### config.mk
export PLATFORM = ihp-sg13g2
export DESIGN_NAME = id_ex_stage
export DESIGN_NICKNAME = d
export VERILOG_FILES = /design/src/rtl/cpu_pkg.sv /design/src/rtl/hazard_detect.sv /design/src/rtl/id_ex_stage.sv
export SDC_FILE = /design/constraint.sdc
export NUM_CORES = 1
export LEC_CHECK = 0
export BUFFER_PORTS_ARGS = -buffer_cell sg13g2_buf_4
export CORE_MARGIN = 20
export CORE_UTILIZATION = 30
export CTS_CLUSTER_SIZE = 5
export DETAILED_ROUTE_END_ITERATION = 8
export GPL_TIMING_DRIVEN = 1
export PLACE_DENSITY = 0.64
export SETUP_SLACK_MARGIN = 0.2
export SLEW_MARGIN = 20
export SYNTH_ARGS = -nofsm -noshare
export SYNTH_HDL_FRONTEND = slang
export SYNTH_SLANG_ARGS = --single-unit
export TNS_END_PERCENT = 30
### constraint.sdc
create_clock -name clk -period 4.5 [get_ports clk]
set_input_delay 0.9 -clock clk [delete_from_list [all_inputs] [get_ports clk]]
set_output_delay 0.9 -clock clk [all_outputs]
set_load 0.01 [all_outputs]
### src/rtl/cpu_pkg.sv
// Shared CPU definitions: datapath defaults, ALU operation encodings and the
// decoded control bundle carried down the pipeline.
package cpu_pkg;

   localparam int XLEN_DEF = 32;
   localparam int REGW_DEF = 5;

   typedef enum logic [3:0] {
      ALU_ADD  = 4'd0,
      ALU_SUB  = 4'd1,
      ALU_AND  = 4'd2,
      ALU_OR   = 4'd3,
      ALU_XOR  = 4'd4,
      ALU_SLL  = 4'd5,
      ALU_SRL  = 4'd6,
      ALU_SRA  = 4'd7,
      ALU_SLT  = 4'd8,
      ALU_SLTU = 4'd9
   } alu_op_e;

   typedef struct packed {
      logic    reg_write;
      logic    mem_read;
      logic    mem_write;
      logic    mem_to_reg;
      logic    alu_src;
      alu_op_e alu_op;
   } ctrl_t;

   // A bubble carries this control word: no architectural side effects.
   localparam ctrl_t CTRL_NOP = '{
      reg_write:  1'b0,
      mem_read:   1'b0,
      mem_write:  1'b0,
      mem_to_reg: 1'b0,
      alu_src:    1'b0,
      alu_op:     ALU_ADD
   };

endpackage

### src/rtl/hazard_detect.sv
// Load-use hazard detector: flags a decode instruction that reads the
// destination of a load still sitting in ID/EX. Register 0 never hazards.
module hazard_detect
   import cpu_pkg::*;
#(
   parameter int REGW = REGW_DEF
) (
   input  logic            id_valid,
   input  logic [REGW-1:0] id_rs1,
   input  logic [REGW-1:0] id_rs2,
   input  logic            id_ex_valid,
   input  logic            id_ex_mem_read,
   input  logic [REGW-1:0] id_ex_rd,
   output logic            load_use_stall
);

   logic rd_nonzero_s;
   logic src_match_s;

   // Hazard compare on the decode sources against the in-flight load.
   always_comb begin
      rd_nonzero_s   = (id_ex_rd != {REGW{1'b0}});
      src_match_s    = (id_rs1 == id_ex_rd) | (id_rs2 == id_ex_rd);
      load_use_stall = id_valid & id_ex_valid & id_ex_mem_read & rd_nonzero_s & src_match_s;
   end

endmodule

### src/rtl/id_ex_stage.sv
// ID/EX pipeline register with load-use bubble insertion and flush handling.
// Optional macro ID_EX_STALL_CNT_EN adds a 32-bit load-use stall counter.
module id_ex_stage
   import cpu_pkg::*;
#(
   parameter int XLEN = XLEN_DEF,
   parameter int REGW = REGW_DEF
) (
   input  logic            clk,
   input  logic            reset,
   input  logic            id_valid,
   output logic            id_ready,
   input  logic [XLEN-1:0] id_pc,
   input  logic [REGW-1:0] id_rs1,
   input  logic [REGW-1:0] id_rs2,
   input  logic [REGW-1:0] id_rd,
   input  logic [XLEN-1:0] id_imm,
   input  logic [XLEN-1:0] id_rs1_data,
   input  logic [XLEN-1:0] id_rs2_data,
   input  ctrl_t           id_ctrl,
   input  logic            ex_ready,
   input  logic            ex_flush,
   output logic            id_ex_valid,
   output logic [XLEN-1:0] id_ex_pc,
   output logic [XLEN-1:0] id_ex_imm,
   output logic [XLEN-1:0] id_ex_rs1_data,
   output logic [XLEN-1:0] id_ex_rs2_data,
   output logic [REGW-1:0] id_ex_rs1,
   output logic [REGW-1:0] id_ex_rs2,
   output logic [REGW-1:0] id_ex_rd,
   output ctrl_t           id_ex_ctrl,
   output logic            load_use_stall
`ifdef ID_EX_STALL_CNT_EN
   ,
   output logic [31:0]     stall_cnt
`endif
);

   logic            load_use_stall_s;
   logic            load_en_s;
   logic            bubble_en_s;
   logic            valid_r;
   ctrl_t           ctrl_r;
   logic [REGW-1:0] rs1_r;
   logic [REGW-1:0] rs2_r;
   logic [REGW-1:0] rd_r;
   logic [XLEN-1:0] pc_r;
   logic [XLEN-1:0] imm_r;
   logic [XLEN-1:0] rs1_data_r;
   logic [XLEN-1:0] rs2_data_r;

   hazard_detect #(.REGW(REGW)) u_hazard_detect (
      .id_valid       (id_valid),
      .id_rs1         (id_rs1),
      .id_rs2         (id_rs2),
      .id_ex_valid    (valid_r),
      .id_ex_mem_read (ctrl_r.mem_read),
      .id_ex_rd       (rd_r),
      .load_use_stall (load_use_stall_s)
   );

   // Update selection; flush wins over a stalled execute stage and over the hazard.
   always_comb begin
      load_en_s   = ~ex_flush & ex_ready & ~load_use_stall_s & id_valid;
      bubble_en_s = ex_flush | (ex_ready & ~load_en_s);
      id_ready    = ex_flush | (ex_ready & ~load_use_stall_s);
   end

   // Valid, control and register indices: cleared by a bubble.
   always_ff @(posedge clk or posedge reset) begin
      if (reset) begin
         valid_r <= 1'b0;
         ctrl_r  <= CTRL_NOP;
         rs1_r   <= {REGW{1'b0}};
         rs2_r   <= {REGW{1'b0}};
         rd_r    <= {REGW{1'b0}};
      end else if (bubble_en_s) begin
         valid_r <= 1'b0;
         ctrl_r  <= CTRL_NOP;
         rs1_r   <= {REGW{1'b0}};
         rs2_r   <= {REGW{1'b0}};
         rd_r    <= {REGW{1'b0}};
      end else if (load_en_s) begin
         valid_r <= 1'b1;
         ctrl_r  <= id_ctrl;
         rs1_r   <= id_rs1;
         rs2_r   <= id_rs2;
         rd_r    <= id_rd;
      end
   end

   // Data payload: only a real capture changes it, bubbles leave it untouched.
   always_ff @(posedge clk or posedge reset) begin
      if (reset) begin
         pc_r       <= {XLEN{1'b0}};
         imm_r      <= {XLEN{1'b0}};
         rs1_data_r <= {XLEN{1'b0}};
         rs2_data_r <= {XLEN{1'b0}};
      end else if (load_en_s) begin
         pc_r       <= id_pc;
         imm_r      <= id_imm;
         rs1_data_r <= id_rs1_data;
         rs2_data_r <= id_rs2_data;
      end
   end

`ifdef ID_EX_STALL_CNT_EN
   logic [31:0] stall_cnt_r;

   // Counts edges where the hazard bubble is actually inserted; wraps freely.
   always_ff @(posedge clk or posedge reset) begin
      if (reset) begin
         stall_cnt_r <= 32'd0;
      end else if (load_use_stall_s & ~ex_flush & ex_ready) begin
         stall_cnt_r <= stall_cnt_r + 32'd1;
      end
   end

   assign stall_cnt = stall_cnt_r;
`endif

   assign load_use_stall = load_use_stall_s;
   assign id_ex_valid    = valid_r;
   assign id_ex_ctrl     = ctrl_r;
   assign id_ex_rs1      = rs1_r;
   assign id_ex_rs2      = rs2_r;
   assign id_ex_rd       = rd_r;
   assign id_ex_pc       = pc_r;
   assign id_ex_imm      = imm_r;
   assign id_ex_rs1_data = rs1_data_r;
   assign id_ex_rs2_data = rs2_data_r;

endmodule
### ihp-sg13g2_excerpts/config.mk
# From ihp-sg13g2/config.mk (excerpt)
# The design's config.mk overrides what is set with ?=.
export DONT_USE_CELLS += \
sg13g2_lgcp_1 \
sg13g2_sighold \
sg13g2_slgcp_1 \
sg13g2_dfrbp_2
export IO_PLACER_V ?= Metal2
export IO_PLACER_H ?= Metal3
export CORE_MARGIN ?= 17.5
export PLACE_DENSITY ?= 0.65
export MIN_ROUTING_LAYER    ?= Metal2
export MAX_ROUTING_LAYER    ?= Metal5
### ihp-sg13g2_excerpts/tech.lef
# From ihp-sg13g2/lef/sg13g2_tech.lef (excerpt)
LAYER Metal1
  TYPE ROUTING ;
  DIRECTION HORIZONTAL ;
  PITCH 0.42 ;
  WIDTH 0.16 ;
END Metal1
LAYER Metal2
  TYPE ROUTING ;
  DIRECTION VERTICAL ;
  PITCH 0.48 ;
  WIDTH 0.20 ;
END Metal2
LAYER Metal3
  TYPE ROUTING ;
  DIRECTION HORIZONTAL ;
  PITCH 0.42 ;
  WIDTH 0.20 ;
END Metal3
LAYER Metal4
  TYPE ROUTING ;
  DIRECTION VERTICAL ;
  PITCH 0.48 ;
  WIDTH 0.20 ;
END Metal4
LAYER Metal5
  TYPE ROUTING ;
  DIRECTION HORIZONTAL ;
  PITCH 0.42 ;
  WIDTH 0.20 ;
END Metal5
# From ihp-sg13g2/lef/sg13g2_stdcell.lef (excerpt)
SITE CoreSite
  CLASS CORE ;
  SIZE 0.48 BY 3.78 ;
END CoreSite
### ihp-sg13g2_excerpts/setRC.tcl
# From ihp-sg13g2/setRC.tcl (excerpt)
# kohm/um and pF/um, for estimates until the routed wires are extracted.
set_layer_rc -layer Metal2 -resistance 2.53519E-03 -capacitance 1.69121E-04
set_layer_rc -layer Metal3 -resistance 1.54329E-03 -capacitance 1.82832E-04
set_layer_rc -layer Metal4 -resistance 6.31424E-04 -capacitance 1.66454E-04
set_layer_rc -layer Metal5 -resistance 6.84051E-04 -capacitance 8.57431E-05
set_wire_rc -signal -resistance 2.07259E-03 -capacitance 1.73072E-04
set_wire_rc -clock -resistance 2.48603E-03 -capacitance 1.44812E-04
### ihp-sg13g2_excerpts/cells.lib
/* An excerpt, not the whole library; the values are those that the flow read. Cells: for some kinds
   of gate, the type with the most instances after synthesis. It also covers part of the worst setup
   path after synthesis. Delay tables are given for some arcs of that path, cut to the rows and
   columns near its slews and loads. Of an arc's conditions, only those that set its delay on the
   path are kept. The other tables are samples, cut to their first index points. Other cells,
   attributes and tables are omitted. */
/* ihp-sg13g2/lib/sg13g2_stdcell_typ_1p20V_25C.lib */
library (sg13g2_stdcell_typ_1p20V_25C) {
  delay_model : table_lookup;
  capacitive_load_unit (1,pf);
  leakage_power_unit : "1pW";
  time_unit : "1ns";
  voltage_unit : "1V";
  input_threshold_pct_fall : 50;
  input_threshold_pct_rise : 50;
  nom_temperature : 25;
  nom_voltage : 1.2;
  output_threshold_pct_fall : 50;
  output_threshold_pct_rise : 50;
  slew_lower_threshold_pct_fall : 20;
  slew_lower_threshold_pct_rise : 20;
  slew_upper_threshold_pct_fall : 80;
  slew_upper_threshold_pct_rise : 80;
  operating_conditions (sg13g2_stdcell_typ_1p20V_25C) {
    process : 1;
    temperature : 25;
    voltage : 1.2;
  }
  power_lut_template (POWER_7x7ds1) {
    variable_1 : input_transition_time;
    variable_2 : total_output_net_capacitance;
  }
  lu_table_template (TIMING_DELAY_7x7ds1) {
    variable_1 : input_net_transition;
    variable_2 : total_output_net_capacitance;
  }
  power_lut_template (passive_POWER_7x1ds1) {
    variable_1 : input_transition_time;
  }
  cell (sg13g2_a22oi_1) {
    area : 10.8486;
    pin (Y) {
      direction : "output";
      function : "!((A1*A2)+(B1*B2))";
      timing () {
        related_pin : "A1";
        timing_sense : negative_unate;
        timing_type : combinational;
        when : "(A2 * B1)";
        cell_fall (TIMING_DELAY_7x7ds1) {
          index_1 ("0.0186, 0.0966, 0.174");
          index_2 ("0.001, 0.0234, 0.039");
          values ( \
            "0.0444888, 0.13967, 0.203851", \
            "0.0760862, 0.181709, 0.246306", \
            "0.0964667, 0.219119, 0.286968" \
          );
        }
      }
    }
    pin (A1) {
      direction : "input";
      capacitance : 0.00310361;
      rise_capacitance : 0.00308057;
      fall_capacitance : 0.00312665;
    }
    pin (A2) {
      direction : "input";
      capacitance : 0.00309569;
      rise_capacitance : 0.00314706;
      fall_capacitance : 0.00304433;
    }
    pin (B1) {
      direction : "input";
      capacitance : 0.00303787;
      rise_capacitance : 0.00317505;
      fall_capacitance : 0.0029007;
    }
    pin (B2) {
      direction : "input";
      capacitance : 0.00301539;
      rise_capacitance : 0.00307879;
      fall_capacitance : 0.002952;
    }
  }
  cell (sg13g2_dfrbpq_1) {
    area : 48.9888;
    cell_leakage_power : 510.516;
    pin (Q) {
      direction : "output";
      function : "IQ";
    }
    pin (CLK) {
      direction : "input";
      capacitance : 0.00276968;
      rise_capacitance : 0.00296935;
      fall_capacitance : 0.00253673;
      internal_power () {
        rise_power (passive_POWER_7x1ds1) {
          index_1 ("0.0186, 0.0966");
          values ( \
            "0.0110468, 0.0106605" \
          );
        }
      }
    }
    pin (D) {
      direction : "input";
      capacitance : 0.00141962;
      rise_capacitance : 0.00140953;
      fall_capacitance : 0.00142972;
    }
    pin (RESET_B) {
      direction : "input";
      capacitance : 0.00508666;
      rise_capacitance : 0.00509659;
      fall_capacitance : 0.00507838;
    }
    ff (IQ,IQN) {
      clear : "RESET_B'";
      clocked_on : "CLK";
      next_state : "D";
    }
  }
  cell (sg13g2_mux2_1) {
    area : 18.144;
    cell_leakage_power : 246.339;
    pin (X) {
      direction : "output";
      function : "(!S*A0)+(S*A1)";
      internal_power () {
        related_pin : "S";
        rise_power (POWER_7x7ds1) {
          index_1 ("0.0186, 0.0966, 0.174");
          index_2 ("0.001, 0.0234");
          values ( \
            "0.00907677, 0.00945737", \
            "0.00898543, 0.00934673", \
            "0.00895423, 0.00924473" \
          );
        }
      }
    }
    pin (A0) {
      direction : "input";
      capacitance : 0.00278055;
      rise_capacitance : 0.00282301;
      fall_capacitance : 0.00273808;
    }
    pin (A1) {
      direction : "input";
      capacitance : 0.00288461;
      rise_capacitance : 0.0029269;
      fall_capacitance : 0.00284232;
    }
    pin (S) {
      direction : "input";
      capacitance : 0.00505031;
      rise_capacitance : 0.00509659;
      fall_capacitance : 0.00500403;
    }
  }
  cell (sg13g2_nand2_1) {
    area : 7.2576;
    cell_leakage_power : 81.2456;
    pin (Y) {
      direction : "output";
      function : "!(A*B)";
    }
    pin (A) {
      direction : "input";
      capacitance : 0.00288593;
      rise_capacitance : 0.00292764;
      fall_capacitance : 0.00284422;
    }
    pin (B) {
      direction : "input";
      capacitance : 0.00297812;
      rise_capacitance : 0.00309603;
      fall_capacitance : 0.0028602;
    }
  }
  cell (sg13g2_nand2b_1) {
    area : 9.072;
    pin (Y) {
      direction : "output";
      function : "!(!A_N*B)";
      timing () {
        related_pin : "B";
        timing_sense : negative_unate;
        timing_type : combinational;
        cell_fall (TIMING_DELAY_7x7ds1) {
          index_1 ("0.0186, 0.0966");
          index_2 ("0.001, 0.0234");
          values ( \
            "0.0378554, 0.132506", \
            "0.0611691, 0.167966" \
          );
        }
      }
    }
    pin (A_N) {
      direction : "input";
      capacitance : 0.00224218;
      rise_capacitance : 0.0022721;
      fall_capacitance : 0.00221226;
    }
    pin (B) {
      direction : "input";
      capacitance : 0.00302537;
      rise_capacitance : 0.00314371;
      fall_capacitance : 0.00290704;
    }
  }
  cell (sg13g2_nor3_2) {
    area : 16.3296;
    pin (Y) {
      direction : "output";
      function : "!(A+B+C)";
      timing () {
        related_pin : "A";
        timing_sense : negative_unate;
        timing_type : combinational;
        cell_rise (TIMING_DELAY_7x7ds1) {
          index_1 ("0.0186, 0.0966");
          index_2 ("0.001, 0.0468");
          values ( \
            "0.0698204, 0.274513", \
            "0.0948904, 0.301871" \
          );
        }
      }
    }
    pin (A) {
      direction : "input";
      capacitance : 0.00575969;
      rise_capacitance : 0.00569391;
      fall_capacitance : 0.00582547;
    }
    pin (B) {
      direction : "input";
      capacitance : 0.0057518;
      rise_capacitance : 0.00575015;
      fall_capacitance : 0.00575344;
    }
    pin (C) {
      direction : "input";
      capacitance : 0.00557185;
      rise_capacitance : 0.00574315;
      fall_capacitance : 0.00540054;
    }
  }
  cell (sg13g2_o21ai_1) {
    area : 9.072;
    cell_leakage_power : 126.64;
    pin (Y) {
      direction : "output";
      function : "!((A1+A2)*B1)";
      timing () {
        related_pin : "A1";
        timing_sense : negative_unate;
        timing_type : combinational;
        cell_rise (TIMING_DELAY_7x7ds1) {
          index_1 ("0.0186, 0.0966");
          index_2 ("0.001, 0.0234");
          values ( \
            "0.0668415, 0.223627", \
            "0.0953483, 0.256032" \
          );
        }
      }
    }
    pin (A1) {
      direction : "input";
      capacitance : 0.00337155;
      rise_capacitance : 0.00346418;
      fall_capacitance : 0.00327892;
    }
    pin (A2) {
      direction : "input";
      capacitance : 0.0033406;
      rise_capacitance : 0.00352754;
      fall_capacitance : 0.00315366;
    }
    pin (B1) {
      direction : "input";
      capacitance : 0.00320963;
      rise_capacitance : 0.00329962;
      fall_capacitance : 0.00311964;
    }
  }
  cell (sg13g2_xor2_1) {
    area : 14.5152;
    pin (X) {
      direction : "output";
      function : "(A^B)";
      timing () {
        related_pin : "B";
        timing_sense : positive_unate;
        timing_type : combinational;
        when : "!A";
        cell_fall (TIMING_DELAY_7x7ds1) {
          index_1 ("0.0186, 0.0966, 0.174");
          index_2 ("0.001, 0.0234, 0.039");
          values ( \
            "0.0809645, 0.141876, 0.177067", \
            "0.112178, 0.174534, 0.210026", \
            "0.133433, 0.197358, 0.233275" \
          );
        }
      }
    }
    pin (A) {
      direction : "input";
      capacitance : 0.00574527;
      rise_capacitance : 0.00581365;
      fall_capacitance : 0.00567688;
    }
    pin (B) {
      direction : "input";
      capacitance : 0.00513561;
      rise_capacitance : 0.00521677;
      fall_capacitance : 0.00505445;
    }
  }
}
Word level (Yosys, flattened, before mapping)
Index checks and enable logic that the tools add are counted.
{"block": "word_totals", "regBits": 153, "latchBits": 0, "mem_bits_rw": 0, "romBits": 0, "inputBits": 157, "word_cells": 43, "memories": 0}
{"block": "op_classes", "n_addsub": 0, "multipliers": 0, "div_mod_pow": 0, "n_lt_le_gt_ge": 0, "eq_ne": 2, "n_shift": 0, "mux": 10, "bitwise_logic": 15, "n_reduce_logical": 2}
{"cell": "two-way mux 5 bit", "count": 6}
{"cell": "two-way mux 9 bit", "count": 2}
{"cell": "== test 5 bit", "count": 2}
{"cell": "bitwise AND 1 bit", "count": 9}
{"cell": "nonzero test 5 bit", "count": 1}
{"cell": "inverter 1 bit", "count": 3}
{"cell": "OR 1 bit", "count": 3}
{"cell": "two-way mux 1 bit", "count": 2}
{"cell": "nonzero test 2 bit", "count": 1}

Logic depth before layout (Yosys ltp)
{"block": "depth", "word_depth": 11, "depth_mapped": 8, "depth_no_buf": 5}

Cells and area by module
Synthesis repeated with hierarchy kept, for this count alone.
{"block": "hier_totals", "hier_cells": 406, "area_unflattened_um2": 11213.0}
{"module": "id_ex_stage", "n_inst": 1, "cells_per_inst": 388, "area_each_um2": 10977.1, "seq_area_each_um2": 7495.3}
{"module": "hazard_detect", "n_inst": 1, "cells_per_inst": 18, "area_each_um2": 235.9, "seq_area_each_um2": 0.0}

Worst setup path after synthesis
OpenSTA, ideal clock, no wires.
{"block": "synth_timing", "path_kind": "input to output", "startpoint": "input port id_rs2[4]", "endpoint": "output port id_ready", "t_arrival_ns": 1.389, "slack_ns": 2.211, "stages": 5, "n_path_buf": 0, "cell_sequence": "xor2_1 > nor3_2 > a22oi_1 > o21ai_1 > nand2b_1"}
{"block": "synth_via", "elab_chain_cells": 6}
{"element": "from (decl)", "line_no": "id_ex_stage.sv:15", "text": "input logic [REGW-1:0] id_rs2,"}
{"element": "== test 5 bit", "line_no": "hazard_detect.sv:23", "text": "src_match_s = (id_rs1 == id_ex_rd) | (id_rs2 == id_ex_rd);"}
{"element": "OR 1 bit", "line_no": "hazard_detect.sv:23"}
{"element": "bitwise AND 1 bit", "line_no": "hazard_detect.sv:24", "text": "load_use_stall = id_valid & id_ex_valid & id_ex_mem_read & rd_nonzero_s & src_match_s;"}
{"element": "inverter 1 bit", "line_no": "id_ex_stage.sv:66", "text": "id_ready = ex_flush | (ex_ready & ~load_use_stall_s);"}
{"element": "bitwise AND 1 bit", "line_no": "id_ex_stage.sv:66"}
{"element": "OR 1 bit", "line_no": "id_ex_stage.sv:66"}
{"element": "to (decl)", "line_no": "id_ex_stage.sv:12", "text": "output logic id_ready,"}
Every way passes these cells.

Worst setup path in the final report
{"block": "layout_timing", "startpoint": "input port id_rs1[4]", "endpoint": "output port id_ready"}
{"block": "layout_via", "elab_chain_cells": 6}
{"element": "from (decl)", "line_no": "id_ex_stage.sv:14", "text": "input logic [REGW-1:0] id_rs1,"}
{"element": "== test 5 bit", "line_no": "hazard_detect.sv:23"}
{"element": "OR 1 bit", "line_no": "hazard_detect.sv:23"}
{"element": "bitwise AND 1 bit", "line_no": "hazard_detect.sv:24"}
{"element": "inverter 1 bit", "line_no": "id_ex_stage.sv:66"}
{"element": "bitwise AND 1 bit", "line_no": "id_ex_stage.sv:66"}
{"element": "OR 1 bit", "line_no": "id_ex_stage.sv:66"}
Every way passes these cells.

Use of the excerpt's cells after synthesis
{"lib_cell": "dfrbpq_1", "count": 153, "area_um2": 7495.3}
{"lib_cell": "mux2_1", "count": 125, "area_um2": 2268.0}
{"lib_cell": "o21ai_1", "count": 26, "area_um2": 235.9}
{"lib_cell": "nand2_1", "count": 26, "area_um2": 188.7}
{"lib_cell": "xor2_1", "count": 10, "area_um2": 145.2}
{"lib_cell": "nor3_2", "count": 2, "area_um2": 32.7}
{"lib_cell": "nand2b_1", "count": 2, "area_um2": 18.1}
{"lib_cell": "a22oi_1", "count": 1, "area_um2": 10.8}
{"lib_cell": "types not in the excerpt (10)", "count": 56, "area_um2": 818.3}
{"lib_cell": "total", "count": 401, "area_um2": 11213.0}

Worst setup path after synthesis, arc by arc
OpenSTA, ideal clock, no wires.
{"block": "synth_launch", "path_kind": "input to output", "port_arrival_ns": 0.9000}
{"lib_cell": "xor2_1", "pins": "B to X", "edges": "fall to fall", "input_transition_ns": 0.0000, "output_load_pF": 0.0058, "arc_delay_ns": 0.0866, "t_out_ns": 0.9866}
{"lib_cell": "nor3_2", "pins": "A to Y", "edges": "fall to rise", "input_transition_ns": 0.0642, "output_load_pF": 0.0031, "arc_delay_ns": 0.0938, "t_out_ns": 1.0804}
{"lib_cell": "a22oi_1", "pins": "A1 to Y", "edges": "rise to fall", "input_transition_ns": 0.0630, "output_load_pF": 0.0096, "arc_delay_ns": 0.1014, "t_out_ns": 1.1818}
{"lib_cell": "o21ai_1", "pins": "A1 to Y", "edges": "fall to rise", "input_transition_ns": 0.0864, "output_load_pF": 0.0031, "arc_delay_ns": 0.1069, "t_out_ns": 1.2888}
{"lib_cell": "nand2b_1", "pins": "B to Y", "edges": "rise to fall", "input_transition_ns": 0.0861, "output_load_pF": 0.0100, "arc_delay_ns": 0.1003, "t_out_ns": 1.3890}
{"block": "synth_capture", "t_arrival_ns": 1.3890, "required_time_ns": 3.6000, "slack_ns": 2.2110}

==> flow_summary.toml <==
[run_status]
outcome = "complete, but fails checks"
violations = "fanout limit"

[final_layout]
fill_cells = 2006
fin_util = 0.469
drive_above_1_share = 0.456
register_area_um2 = 7500
instances_no_fill = 802
final_common_cell = "buf_4"
multi_input_area_um2 = 3030
syn_to_final_growth_pct = 52.6
n_antenna_cell = 0
layout.cells.most_common_list = "311 x buf_4, 153 x dfrbpq_1, 125 x mux2_1"
final_nets = 954

[clock_tree]
clock_latency_ns = 0.37
clk_pin_slew_ns = 0.02
cts_tree = "built"
htree_num_levels = 5
cts_root_buf = "buf_8"
cts_setup_buffers = 0
cts.path.max_buffers = 3
clkSinkCount = 153
cts_buffers = 49
cts-resized-gates = 0
postCtsHoldBufs = 0

[timing]
fin_skew_ns = 0.00362
final-max-slew-violation-count = 0
hold_viol_final = 0
maxSlewHeadroom = 0.806
timing.fmax_mhz = 400
rsz0062_at_grt = "no"
worstMarginPinSlew_ns = 0.487
setup_slack_ns = 2.00
drv_fanout = 1
finalSetupViolCount = 0
period_needed_ns = 2.50
totalNegativeSetupSlack_ns = 0
min_period_over_period = 0.556

[global_route]
grt_pass1_wl_um = 42200
grt_pass1_vias = 5144
grt_max_degree = 17
antenna_found_initial = 0
grt_usage = 0.0702
overflow = 0

[routing]
routed_wl_um = 28900
route.detailed.drc = 0
antenna_left = 0
first_pass_iters = 4
vias = 4403
routedWlPerCell_um = 36.1
vias_per_cell = 5.49
drtIter0Drc = 166

[hold_path]
holdPathStages = 2
hold_class = "flip-flop to flip-flop"

[pwr]
vdd_drop_max_v = 0.00233
power_density_nw_per_um2 = 251
power_leakage_nw = 1390

[synthesis]
syn_nets = 558
yosys_warnings = 1
seq_area_frac_synth = 0.668
syn_area_um2 = 11200
syn_avg_cell_area_um2 = 28.0
synth.distinct_cells = 18
ys_ff_latch = 153
syn_inst = 401

[placed_design]
dp.cells = 746
pre_cts_ws_ns = 1.79
portBuffers = 311
gp_congestion = 0.626
hpwlAfterDp_um = 24400

[worst_setup_path]
crit_arrival_ns = 1.60
crit_fanout = 3
crit_required_ns = 3.60
worstSetupPathType = "input port to output pin"
critical_path.endpoint_type = "output pin"
startpoint_type = "input port"
r2r_slack_ns = 2.55
r2r_cells = 8

[floorplanning]
nWellTaps = 0
num_rows = 50
start_util = 0.307
design.die.area_um2 = 54400
die-height_um = 233
coreArea_um2 = 36500
die_x_um = 233
pin_count = 312

[flow_run]
max-cap-violations = 0
-- layout make-up --
type	instances	area share
flip-flops and latches	153	0.438
repair buffers	365	0.287
multi-input cells	203	0.177
clock buffers	49	0.0879
inverters	25	0.00795
clock inverters	7	0.00223
-- metal layers --
metal	vias up	wire, µm	GRT usage	part of all wire
Metal1	2285	-	-	-
Metal2	2078	14800	0.166	0.51
Metal3	40	13700	0.119	0.48
Metal4	0	360	0.000482	0.012
Metal5	-	0	0	0
-- worst max-delay path, stage by stage --
cell	delay (ns)
buf_4	0.06
xor2_1	0.10
nor3_2	0.11
a22oi_1	0.13
o21ai_1	0.13
nand2b_1	0.08
buf_4	0.09
-- worst paths after layout --
| check | start | endpoint |
|---|---|---|
| hold / removal | id_ex_rs1[4] | id_ex_rs1[4] |
| hold reg to reg | id_ex_rs1[4] | id_ex_rs1[4] |
| min in group asynchronous | reset | id_ex_pc[17] |
| max in group asynchronous | reset | id_ex_imm[30] |
| setup reg to reg | id_ex_rd[4] | id_ex_imm[7] |
| setup / recovery | id_rs1[4] | id_ready |
-- per-stage QoR --
stage	cell area (µm²)	power (mW)	hold slack (ns)
6_report	17100	4.30	0.287
5_1_grt	17100	4.44	0.306
4_1_cts	17100	4.33	0.288
3_5_place_dp	15600	2.80	0.280
3_3_place_gp	15600	2.79	0.278
2_1_floorplan	11200	2.40	0.270
-- power by group --
part           switching, mW  total [mW]  internal [mW]
Combinational          0.206       0.589          0.383
Sequential            0.0870        2.19           2.10
Clock                  0.459        1.52           1.06
Total                  0.752        4.30           3.54
-- flip-flops by register name, summed over array words and instances (netlist names) --
| signal | count |
|---|---|
| id_ex_rs2 | 5 |
| id_ex_rs1 | 5 |
| id_ex_imm | 32 |
| id_ex_valid | 1 |
| id_ex_rs2_data | 32 |
| id_ex_ctrl | 9 |
| id_ex_rd | 5 |
| id_ex_pc | 32 |
| id_ex_rs1_data | 32 |
-- Yosys cell counts --
master | instances | area share
inv_1 | 25 | 0.012
buf_8 | 11 | 0.023
xor2_1 | 10 | 0.013
nand2b_1 | 2 | 0.0016
dfrbpq_1 | 153 | 0.67
mux2_1 | 125 | 0.20
o21ai_1 | 26 | 0.021
and2_1 | 1 | 0.00081
nor3_2 | 2 | 0.0029
nor4_1 | 1 | 0.00097
a22oi_1 | 1 | 0.00097
nand2_1 | 26 | 0.017
nand4_1 | 1 | 0.00097
buf_16 | 6 | 0.024
nor2b_1 | 1 | 0.00081
mux2_2 | 3 | 0.0053
nor2_1 | 4 | 0.0026
buf_1 | 3 | 0.0019
-- cells by family after synthesis --
group | after synthesis | share of synthesized area
DFF | 153 | 0.668
muxes | 128 | 0.208
buffers and inverters | 45 | 0.0615
and+or+nand+nor | 38 | 0.0275
AOI/OAI and AO/OA | 27 | 0.0220
xor gates and xnor gates | 10 | 0.0129
Power figures use the tool's default switching activity.
